===== src/rtl/mult_pkg.sv =====
// Shared types and helpers for the chunked skip-zero multiplier.
package mult_pkg;

  typedef enum logic [1:0] {
    IDLE = 2'd0,
    CALC = 2'd1,
    DONE = 2'd2
  } state_t;

  function automatic int chunk_count(input int w, input int ch);
    return w / ch;
  endfunction

  function automatic int idx_width(input int n);
    return (n > 1) ? $clog2(n) : 1;
  endfunction

  // Bit position of the partial product a_chunk[i]*b_chunk[j].
  function automatic int pair_shift(input int i, input int j, input int a_ch, input int b_ch);
    return i * a_ch + j * b_ch;
  endfunction

endpackage


===== src/rtl/mult_skip_sched.sv =====
// Walks the nonzero (i,j) chunk pairs, B outer and A inner, skipping zero chunks.
module mult_skip_sched
  import mult_pkg::*;
#(
  parameter int NA = 4,
  parameter int NB = 2,
  parameter int IW = 2,
  parameter int JW = 1
) (
  input  logic          clk,
  input  logic          reset,
  input  logic          load,
  input  logic          step,
  input  logic [NA-1:0] za_load,
  input  logic [NB-1:0] zb_load,
  input  logic [NA-1:0] za,
  input  logic [NB-1:0] zb,
  output logic [IW-1:0] i_idx,
  output logic [JW-1:0] j_idx,
  output logic          last
);

  function automatic logic [IW-1:0] low_a(input logic [NA-1:0] m, input int lo);
    logic [IW-1:0] r;
    r = '0;
    for (int k = NA - 1; k >= 0; k--) begin
      if (m[k] && k >= lo) r = IW'(k);
    end
    return r;
  endfunction

  function automatic logic any_a(input logic [NA-1:0] m, input int lo);
    logic r;
    r = 1'b0;
    for (int k = 0; k < NA; k++) begin
      if (m[k] && k >= lo) r = 1'b1;
    end
    return r;
  endfunction

  function automatic logic [JW-1:0] low_b(input logic [NB-1:0] m, input int lo);
    logic [JW-1:0] r;
    r = '0;
    for (int k = NB - 1; k >= 0; k--) begin
      if (m[k] && k >= lo) r = JW'(k);
    end
    return r;
  endfunction

  function automatic logic any_b(input logic [NB-1:0] m, input int lo);
    logic r;
    r = 1'b0;
    for (int k = 0; k < NB; k++) begin
      if (m[k] && k >= lo) r = 1'b1;
    end
    return r;
  endfunction

  logic [IW-1:0] i_q;
  logic [JW-1:0] j_q;
  logic [IW-1:0] i_first, i_next;
  logic [JW-1:0] j_next;
  logic          i_more, j_more;

  always_comb begin
    i_first = low_a(za, 0);
    i_next  = low_a(za, int'(i_q) + 1);
    i_more  = any_a(za, int'(i_q) + 1);
    j_next  = low_b(zb, int'(j_q) + 1);
    j_more  = any_b(zb, int'(j_q) + 1);
  end

  always_ff @(posedge clk or negedge reset) begin
    if (!reset) begin
      i_q <= '0;
      j_q <= '0;
    end else if (load) begin
      i_q <= low_a(za_load, 0);
      j_q <= low_b(zb_load, 0);
    end else if (step) begin
      if (i_more) begin
        i_q <= i_next;
      end else begin
        // Inner A sweep exhausted: wrap to the first nonzero A chunk, move to next B chunk.
        i_q <= i_first;
        j_q <= j_next;
      end
    end
  end

  assign i_idx = i_q;
  assign j_idx = j_q;
  assign last  = !i_more && !j_more;

endmodule


===== src/rtl/mult_param_fast.sv =====
// Chunked unsigned multiplier: one nonzero partial product per cycle, zero chunks skipped.
module mult_param_fast
  import mult_pkg::*;
#(
  parameter int A_W  = 32,
  parameter int B_W  = 32,
  parameter int A_CH = 8,
  parameter int B_CH = 16
) (
  input  logic               clk,
  input  logic               reset,
  input  logic               start,
  input  logic [A_W-1:0]     a,
  input  logic [B_W-1:0]     b,
  output logic               busy,
  output logic               done,
  output logic [A_W+B_W-1:0] product
);

  localparam int NA  = chunk_count(A_W, A_CH);
  localparam int NB  = chunk_count(B_W, B_CH);
  localparam int IW  = idx_width(NA);
  localparam int JW  = idx_width(NB);
  localparam int PW  = A_W + B_W;
  localparam int PPW = A_CH + B_CH;

  state_t state, state_n;
  logic   load, step, last;

  logic [A_W-1:0] a_q;
  logic [B_W-1:0] b_q;
  logic [NA-1:0]  za_in, za_q;
  logic [NB-1:0]  zb_in, zb_q;
  logic [IW-1:0]  i_idx;
  logic [JW-1:0]  j_idx;

  logic [A_CH-1:0] a_chunk [NA];
  logic [B_CH-1:0] b_chunk [NB];
  logic [PPW-1:0]  pp;
  logic [PW-1:0]   pp_sh;

  for (genvar g = 0; g < NA; g++) begin : g_a
    assign za_in[g]   = |a[g*A_CH +: A_CH];
    assign a_chunk[g] = a_q[g*A_CH +: A_CH];
  end

  for (genvar g = 0; g < NB; g++) begin : g_b
    assign zb_in[g]   = |b[g*B_CH +: B_CH];
    assign b_chunk[g] = b_q[g*B_CH +: B_CH];
  end

  mult_skip_sched #(
    .NA(NA),
    .NB(NB),
    .IW(IW),
    .JW(JW)
  ) u_sched (
    .clk     (clk),
    .reset   (reset),
    .load    (load),
    .step    (step),
    .za_load (za_in),
    .zb_load (zb_in),
    .za      (za_q),
    .zb      (zb_q),
    .i_idx   (i_idx),
    .j_idx   (j_idx),
    .last    (last)
  );

  always_comb begin
    pp    = PPW'(a_chunk[i_idx]) * PPW'(b_chunk[j_idx]);
    pp_sh = PW'(pp) << pair_shift(int'(i_idx), int'(j_idx), A_CH, B_CH);
  end

  always_comb begin
    state_n = state;
    load    = 1'b0;
    step    = 1'b0;
    case (state)
      IDLE: begin
        if (start) begin
          load    = 1'b1;
          state_n = (|za_in && |zb_in) ? CALC : DONE;
        end
      end
      CALC: begin
        step = 1'b1;
        if (last) state_n = DONE;
      end
      DONE:    state_n = IDLE;
      default: state_n = IDLE;
    endcase
  end

  always_ff @(posedge clk or negedge reset) begin
    if (!reset) begin
      state <= IDLE;
    end else begin
      state <= state_n;
    end
  end

  always_ff @(posedge clk or negedge reset) begin
    if (!reset) begin
      a_q     <= '0;
      b_q     <= '0;
      za_q    <= '0;
      zb_q    <= '0;
      product <= '0;
    end else if (load) begin
      a_q     <= a;
      b_q     <= b;
      za_q    <= za_in;
      zb_q    <= zb_in;
      product <= '0;
    end else if (step) begin
      product <= product + pp_sh;
    end
  end

  assign busy = (state == CALC);
  assign done = (state == DONE);

endmodule


===== config.mk =====
export PLATFORM = ihp-sg13g2
export DESIGN_NAME = mult_param_fast
export DESIGN_NICKNAME = d
export VERILOG_FILES = /design/src/rtl/mult_pkg.sv /design/src/rtl/mult_skip_sched.sv /design/src/rtl/mult_param_fast.sv
export SDC_FILE = /design/constraint.sdc
export NUM_CORES = 1
export LEC_CHECK = 0
export BUFFER_PORTS_ARGS = -buffer_cell sg13g2_buf_2
export CORE_UTILIZATION = 60
export DETAILED_ROUTE_END_ITERATION = 12
export PLACE_DENSITY = 0.79
export SLEW_MARGIN = 30
export SYNTH_ARGS = -nofsm -noshare
export SYNTH_HDL_FRONTEND = slang
export SYNTH_SLANG_ARGS = --single-unit

===== constraint.sdc =====
create_clock -name clk -period 10 [get_ports clk]
set_input_delay 1 -clock clk [delete_from_list [all_inputs] [get_ports clk]]
set_output_delay 1 -clock clk [all_outputs]
set_load 0.03 [all_outputs]

==> results of run 1 <==
-- registers in the layout, indices dropped and copies added, names as in the netlist --
name           count
b_q               32
u_sched.i_idx      2
u_sched.j_idx      1
a_q               32
zb_q               1
state              2
product           64
za_q               4
-- area by class of cell --
type	count	area, sq um
repair buffers	285	2310
flip-flops and latches	138	6760
multi-input cells	2024	21200
clock buffers	49	1500
inverters	81	452
clock inverters	10	54.4
fillers	2803	19700
-- placed cells by master (no fill, tap or decap), drive strengths merged --
| cell | netlist | routed |
|---|---|---|
| nand2 | 365 | 365 |
| nor3 | 59 | 59 |
| or3 | 15 | 15 |
| nand3 | 74 | 74 |
| nor4 | 32 | 32 |
| xnor2 | 175 | 175 |
| nor2 | 190 | 190 |
| and3 | 11 | 11 |
| nand2b | 38 | 38 |
| inv | 81 | 91 |
| nand3b | 11 | 11 |
| xor2 | 105 | 105 |
| mux4 | 8 | 8 |
| dfrbpq | 138 | 138 |
| a22oi | 61 | 61 |
| and4 | 9 | 9 |
| or2 | 30 | 30 |
| a21oi | 183 | 183 |
| and2 | 69 | 69 |
| a221oi | 48 | 48 |
| or4 | 7 | 7 |
| mux2 | 104 | 104 |
| nor2b | 31 | 31 |
| nand4 | 30 | 30 |
| o21ai | 278 | 278 |
| a21o | 91 | 91 |
| buf | 293 | 334 |
-- layer usage --
layer,share of wire,GRT usage,vias up
Metal5,0.0016,0,-
Metal4,0.099,0.0198,27
Metal3,0.43,0.200,944
Metal2,0.47,0.306,8221
Metal1,-,-,8788
-- worst paths after layout --
| path | end | cells after the start |
|---|---|---|
| max in group asynchronous | product[27] | 5 |
| hold / removal | product[21] | 2 |
| hold reg to reg | product[21] | 2 |
| setup reg to reg | product[63] | 44 |
| min in group asynchronous | a_q[16] | 1 |
| setup / recovery | product[63] | 44 |
-- worst min-delay path, stage by stage (launching register included) --
cell      delay (ns)
dfrbpq_1        0.18
nand2_1         0.04
nand2_1         0.04
-- metrics by stage --
step | instances | worst slack, ns | utilization | area (sq um)
6_report | 2587 | 0.752 | 0.621 | 32300
5_1_grt | 2587 | 0.0237 | 0.621 | 32300
4_1_cts | 2587 | 1.01 | 0.621 | 32300
3_5_place_dp | 2528 | 1.12 | 0.591 | 30800
3_3_place_gp | 2528 | 1.51 | 0.591 | 30800
2_1_floorplan | 2536 | 3.47 | - | 31700
-- cell families after synthesis --
logic type	Yosys count	synth area share
AND/OR/NAND/NOR	971	0.259
buffers and inverters	374	0.118
AO/OA/AOI/OAI	661	0.213
multiplexers	112	0.0691
XOR/XNOR	280	0.128
flip-flops	138	0.213
==> key figures, run 1 <==
Worst setup path
  – Arrival @ worst endpoint: 9.49 ns
  – CP max FO: 8
  – Data required time at the worst endpoint: 10.24 ns
  – Max incr delay on CP: 0.44 ns
  – CP delay by family, top: compound AO/OA/AOI/OAI gates
  – Critical Path Source: u_sched.i_idx[0]
  – Buf/Inv on CP: 3
  – Setup CP Type: reg2reg
  – Startpoint types: flip-flop
  – R2R Setup Slk: 0.75 ns
  – Worst r2r src: u_sched.i_idx[0]
  – Slowest stage cell, crit path: a221oi_1
  – Crit path top cell by count: a221oi_1
  – CP endpoint kind: flip-flop

Synth
  – Sequential area share after synthesis: 0.213
  – Yosys cell types: 44
  – Cell Area, Synth: 31700 sq um
  – Avg Inst Size Synth: 12.5 sq um
  – Syn Nets: 2603
  – Warnings from Yosys: 1
  – Synth area leader: dfrbpq_1
  – Area contributors post-synth: dfrbpq_1 21%, nand2_1 8.1%, xnor2_1 8.0%
  – Post-synthesis cell count: 2536
  – Most common cell in the netlist: nand2_1
  – FF+latch count, synth: 138
  – Top-area cell type share of the netlist area: 0.213
  – Synth cell count leaders: 354 x nand2_1, 278 x o21ai_1, 187 x nor2_1, 175 x xnor2_1, 173 x a21oi_1
  – Top_reg_cell synth: dfrbpq_1

STA
  – Final Setup Violations: 0
  – Slew headroom: 0.707
  – Worst-Margin Slew: 0.735 ns
  – Tcrit/Tclk final: 0.925
  – Hold Worst Slack: 0.296 ns
  – F_max: 108 MHz
  – Final Hold Viols: 0
  – RSZ-0062 raised after global routing: false
  – TNS Setup: 0 ns
  – Max Slew Vio Count: 0
  – Crit path time final: 9.25 ns
  – Clk_skew: 0.0211 ns
  – Max-fanout violation count: 1

Placement
  – Gp weighted congestion: 0.564
  – Post-detail-place hpwl: 56700 um
  – PortBufs: 132

Clocking
  – CTS root buf: buf_8
  – Post-CTS setup buffer count: 0
  – CTS Hold Bufs: 0
  – Clock-pin slew on the worst setup and hold paths: 0.03 ns
  – Worst skew pair latency: 0.38 ns
  – CTS buffer count: 49
  – # resized after CTS: 0
  – Clk buf depth: 3
  – CTS Sinks: 138
  – # H-tree levels: 5
  – CTS tree: done

Min path
  – Min-delay worst type: reg2reg
  – Hold Startpoint: product[21]

Floorplan
  – # IOs: 133
  – Core ar.: 52000 sq um
  – Starting Density: 0.610
  – Die Span X: 265 um
  – Chip height: 265 um
  – # rows: 60
  – Die area: 70200 sq um
  – Tapcells: 0

Detailed routing
  – Mean number of vias per cell: 6.95
  – DR WL Metal3: 30300 um
  – Routed via count: 18000
  – TritonRoute pass-1 iters: 5
  – Metal4 WL: 6930 um
  – Wire length per cell: 27.2 um
  – Routed WL: 70300 um
  – Post-DRT Antenna Nets: 0
  – First DRT Iteration DRCs: 1457
  – Wl on Metal2: 33000 um
  – DRC violations left: 0

Final layout
  – N_diodes: 0
  – Share of layout cells above drive strength 1: 0.0862
  – Layout area overhead: 1.85%
  – Final #Nets: 2646

GRT
  – GR Overflow Total: 0
  – Vias in the first global route: 17000
  – Largest net degree at the start of global routing: 17
  – Antenna violations before repair: 0
  – First-pass GRT wire length: 109000 um
  – GRT Util Overall: 0.128

Flow run
  – Maximum capacitance violations: 0

Run status
  – Status: finished with violations
  – Failing checks: fanout limit
Power of run 1 is left out: the tool's default activity adds up to more than one toggle a clock period on the data nets, which glitch-free logic cannot reach.
==> inputs of run 2 (changes only) <==
--- a/config.mk
+++ b/config.mk
@@ -8,8 +8,9 @@
 export BUFFER_PORTS_ARGS = -buffer_cell sg13g2_buf_2
 export CORE_UTILIZATION = 60
 export DETAILED_ROUTE_END_ITERATION = 12
+export GPL_TIMING_DRIVEN = 0
 export PLACE_DENSITY = 0.79
-export SLEW_MARGIN = 30
+export RECOVER_POWER = 25
 export SYNTH_ARGS = -nofsm -noshare
 export SYNTH_HDL_FRONTEND = slang
 export SYNTH_SLANG_ARGS = --single-unit
==> key figures, run 2 (synthesized netlist as in run 1, its figures left out) <==
Clocking
  – # H-tree levels: 5
  – CTS tree: done
  – # resized after CTS: 0
  – CTS Sinks: 138
  – CTS Hold Bufs: 0
  – CTS root buf: buf_8
  – Clock-pin slew on the worst setup and hold paths: 0.03 ns
  – CTS buffer count: 49
  – Post-CTS setup buffer count: 0
  – Clk buf depth: 3
  – Worst skew pair latency: 0.38 ns

GRT
  – Vias in the first global route: 18600
  – Metal3 Use GR: 0.248
  – GRT Util Overall: 0.152
  – First-pass GRT wire length: 126000 um
  – Largest net degree at the start of global routing: 17
  – GR Overflow Total: 0
  – Global-route Metal4 utilization: 0.0212
  – Metal2 GRT Util: 0.349
  – Antenna violations before repair: 0
  – Gr busiest metal: Metal2

Final layout
  – Post-route cell area: 35400 sq um
  – Multi-input gate area: 21200 sq um
  – Reg area: 6760 sq um
  – Largest Register: product
  – Share of layout cells above drive strength 1: 0.121
  – Final #Nets: 2908
  – Layout area overhead: 11.5%
  – N_diodes: 0
  – Commonest non-fill, non-tap cell in the layout: nand2_1
  – Most frequent cells in the layout: 354 x nand2_1, 293 x buf_1, 278 x o21ai_1
  – Max FFs per register: 64
  – Filler cells: 2673
  – Regs by FF count: product: 64 flops, a_q: 32 flops, b_q: 32 flops

Min path
  – Min-delay worst type: reg2reg

Worst setup path
  – R2R Setup Slk: 1.19 ns
  – CP max FO: 8
  – CP endpoint kind: flip-flop
  – Slowest stage cell, crit path: a221oi_1
  – Max incr delay on CP: 0.33 ns
  – Startpoint types: flip-flop
  – Crit path top cell by count: buf_4
  – Arrival @ worst endpoint: 9.05 ns
  – Data required time at the worst endpoint: 10.24 ns
  – Setup CP Type: reg2reg

Floorplan
  – Die Span X: 265 um
  – Die area: 70200 sq um
  – Starting Density: 0.610
  – Tapcells: 0
  – Chip height: 265 um
  – # IOs: 133
  – Core ar.: 52000 sq um
  – # rows: 60

Detailed routing
  – Post-DRT Antenna Nets: 0
  – TritonRoute pass-1 iters: 5
  – Wire length per cell: 29.1 um
  – DRC violations left: 0
  – Mean number of vias per cell: 6.86
  – Routed WL: 82900 um
  – First DRT Iteration DRCs: 1624
  – Routed via count: 19600

STA
  – Clk_skew: 0.0212 ns
  – Slew headroom: 0.845
  – Worst-Margin Slew: 0.389 ns
  – Max-fanout violation count: 1
  – Crit path time final: 8.81 ns
  – F_max: 114 MHz
  – Max Slew Vio Count: 0
  – TNS Setup: 0 ns
  – RSZ-0062 raised after global routing: false
  – Final Hold Viols: 0
  – Tcrit/Tclk final: 0.881
  – Final Setup Violations: 0
  – PnR worst setup slack: 1.19 ns

Placement
  – PortBufs: 132
  – Post-detail-place hpwl: 66600 um
  – Gp weighted congestion: 0.570
  – Setup Slack @ Placement: 1.40 ns
  – DP Area: 33800 sq um

Run status
  – Failing checks: fanout limit
  – Status: finished with violations

Flow run
  – Maximum capacitance violations: 0
[run 2: cell types whose count changed in the layout (fill, tap and decap cells not counted)]
cell,change
buf_2,+46
buf_8,+33
buf_4,+36
buf_1,+140
buf_16,+7
[run 2: final timing paths]
check                                       from     endpoint  depth (start not counted)
worst min-delay path                 product[21]  product[21]                          2
worst max-delay path            u_sched.i_idx[0]  product[63]                         60
worst max register to register  u_sched.i_idx[0]  product[63]                         60
worst min register to register       product[21]  product[21]                          2
max in group asynchronous                  reset  product[25]                          5
min in group asynchronous                  reset  product[57]                          2
[run 2: area by class of cell]
class | instances | share of cell area
Buffer | 293 | 0.0927
Clock buffer | 49 | 0.0425
Clock inverter | 10 | 0.00154
Inverter | 81 | 0.0128
Multi-Input combinational cell | 2024 | 0.601
Sequential cell | 138 | 0.191
Timing Repair Buffer | 254 | 0.0588
[run 2: worst max-delay path: cells and delay by family, from the launching register on]
| kind | cells | cell delay (ns) |
|---|---|---|
| AND/OR/NAND/NOR | 12 | 1.53 |
| flip-flops | 1 | 0.21 |
| XOR/XNOR | 3 | 0.59 |
| multiplexers | 1 | 0.29 |
| buffers and inverters | 20 | 2.67 |
| AO/OA/AOI/OAI | 24 | 3.40 |
[run 2: routing by layer]
layer,part of all wire,vias to the layer above,wire length (um)
Metal1,-,9347,-
Metal2,0.45,8954,37600
Metal3,0.44,1203,36800
Metal4,0.098,49,8090
Metal5,0.0047,-,391
[run 2: stage by stage]
stage	instances	hold WS, ns	util
after CTS	2849	0.314	0.680
after global routing	2849	0.328	0.680
after global placement	2668	0.284	0.633
after detailed placement	2790	0.306	0.650
final	2849	0.310	0.680
after floorplan	2536	0.299	-
Power of run 2 is left out for the same reason.
==> inputs of run 3 (changes only) <==
--- a/config.mk
+++ b/config.mk
@@ -6,11 +6,13 @@
 export NUM_CORES = 1
 export LEC_CHECK = 0
 export BUFFER_PORTS_ARGS = -buffer_cell sg13g2_buf_2
-export CORE_UTILIZATION = 60
+export CORE_UTILIZATION = 55
 export DETAILED_ROUTE_END_ITERATION = 12
 export GPL_TIMING_DRIVEN = 0
-export PLACE_DENSITY = 0.79
+export PLACE_DENSITY = 0.73
 export RECOVER_POWER = 25
+export REMOVE_ABC_BUFFERS = 1
 export SYNTH_ARGS = -nofsm -noshare
 export SYNTH_HDL_FRONTEND = slang
+export SYNTH_HIERARCHICAL = 1
 export SYNTH_SLANG_ARGS = --single-unit
==> key figures, run 3 <==
Run status
  – Status: finished with violations
  – Failing checks: fanout limit

Clocking
  – CTS tree: done
  – CTS root buf: buf_8
  – CTS Sinks: 138
  – Post-CTS setup buffer count: 0
  – # H-tree levels: 5
  – Clock-pin slew on the worst setup and hold paths: 0.03 ns
  – Clk buf depth: 3
  – Worst skew pair latency: 0.38 ns
  – CTS buffer count: 49
  – # resized after CTS: 0
  – CTS Hold Bufs: 0

Flow run
  – Maximum capacitance violations: 0

Final layout
  – Reg area: 6760 sq um
  – Final #Nets: 2698
  – Largest Register: product
  – Layout area overhead: 4.18%
  – Fin util: 0.585
  – Filler cells: 3159
  – N_diodes: 0
  – Max FFs per register: 64
  – Share of layout cells above drive strength 1: 0.0746
  – Multi-input gate area: 21300 sq um
  – Commonest non-fill, non-tap cell in the layout: nand2_1
  – Regs by FF count: product: 64 flops, a_q: 32 flops, b_q: 32 flops
  – Most frequent cells in the layout: 378 x nand2_1, 297 x o21ai_1, 192 x buf_1

Min path
  – Hold Crit Depth: 2
  – Hold Crit Endpoint: product[49]
  – Min-delay worst type: reg2reg
  – Hold Startpoint: product[49]

GRT
  – Vias in the first global route: 17600
  – Global-route Metal4 utilization: 0.0122
  – Antenna violations before repair: 0
  – Metal3 Use GR: 0.203
  – Metal2 GRT Util: 0.298
  – GR Overflow Total: 0
  – GRT Util Overall: 0.126
  – Gr busiest metal: Metal2
  – Largest net degree at the start of global routing: 17
  – First-pass GRT wire length: 116000 um

STA
  – TNS Setup: 0 ns
  – Max Slew Vio Count: 0
  – Hold Worst Slack: 0.293 ns
  – Clk_skew: 0.0146 ns
  – Crit path time final: 8.65 ns
  – Tcrit/Tclk final: 0.865
  – Slew headroom: 0.774
  – Final Hold Viols: 0
  – Final Setup Violations: 0
  – Worst-Margin Slew: 0.566 ns
  – F_max: 116 MHz
  – PnR worst setup slack: 1.35 ns
  – RSZ-0062 raised after global routing: false
  – Max-fanout violation count: 1

Worst setup path
  – CP delay by family, top: compound AO/OA/AOI/OAI gates
  – Data required time at the worst endpoint: 10.25 ns
  – CP endpoint kind: flip-flop
  – R2R cell count: 42
  – Setup CP Type: reg2reg
  – Buf/Inv on CP: 6
  – R2R Setup Slk: 1.35 ns
  – Arrival @ worst endpoint: 8.90 ns
  – FF-to-FF End: product[63]
  – CP max FO: 8
  – Max incr delay on CP: 0.56 ns
  – Worst r2r src: u_sched/i_idx[0]
  – Startpoint types: flip-flop
  – Crit path top cell by count: o21ai_1
  – Slowest stage cell, crit path: xnor2_1

Detailed routing
  – Wire length per cell: 28.2 um
  – Routed WL: 74400 um
  – Mean number of vias per cell: 6.91
  – Routed via count: 18200
  – DR WL Metal3: 33400 um
  – First DRT Iteration DRCs: 1387
  – Post-DRT Antenna Nets: 0
  – Wl on Metal2: 34800 um
  – DRC violations left: 0
  – Metal4 WL: 6100 um
  – TritonRoute pass-1 iters: 5

Placement
  – Gp weighted congestion: 0.562
  – Setup Slack @ Placement: 1.48 ns
  – PortBufs: 132
  – Post-detail-place hpwl: 58900 um

Floorplan
  – Starting Density: 0.561
  – Chip height: 274 um
  – # rows: 62
  – Tapcells: 0
  – Core ar.: 55800 sq um
  – Die area: 74900 sq um
  – Die Span X: 274 um
  – # IOs: 133

Synth
  – Post-synthesis cell count: 2560
  – Cell Area, Synth: 31300 sq um
  – Warnings from Yosys: 4
  – Avg Inst Size Synth: 12.2 sq um
run 3: worst register-to-register path, delay by kind of cell (launching register included):
kind / cells / stage delay, ns
AO/OA/AOI/OAI: 27 / 5.08
XOR/XNOR: 2 / 0.73
buffers and inverters: 6 / 1.29
flip-flops: 1 / 0.27
multiplexers: 2 / 0.48
AND/OR/NAND/NOR: 5 / 0.66
run 3: worst max-delay path by stage:
stage / from / end / depth (start not counted)
CTS: u_sched/i_idx[0] / product[63] / 42
global route: u_sched/i_idx[0] / product[63] / 42
detailed placement: u_sched/i_idx[0] / product[63] / 42
floorplan: u_sched/i_idx[0] / product[63] / 36
global placement: u_sched/i_idx[0] / product[63] / 36
finish: u_sched/i_idx[0] / product[63] / 42
run 3: layout make-up:
cell class	instances	area share
Multi-Input combinational cell	2040	0.653
Clock buffer	49	0.0461
Clock inverter	10	0.00167
Inverter	80	0.0135
Timing Repair Buffer	322	0.0788
Sequential cell	138	0.207
run 3: routing by layer:
layer | up-vias | part of all wire
Metal5 | - | 0.0018
Metal4 | 22 | 0.082
Metal3 | 844 | 0.45
Metal2 | 8427 | 0.47
Metal1 | 8943 | -
run 3: through the flow:
step / area, sq um / cells
after global routing: 32600 / 2639
after floorplan: 28500 / 2258
after global placement: 29700 / 2390
final: 32600 / 2639
after detailed placement: 31100 / 2580
after CTS: 32600 / 2639
Power of run 3 is left out for the same reason.
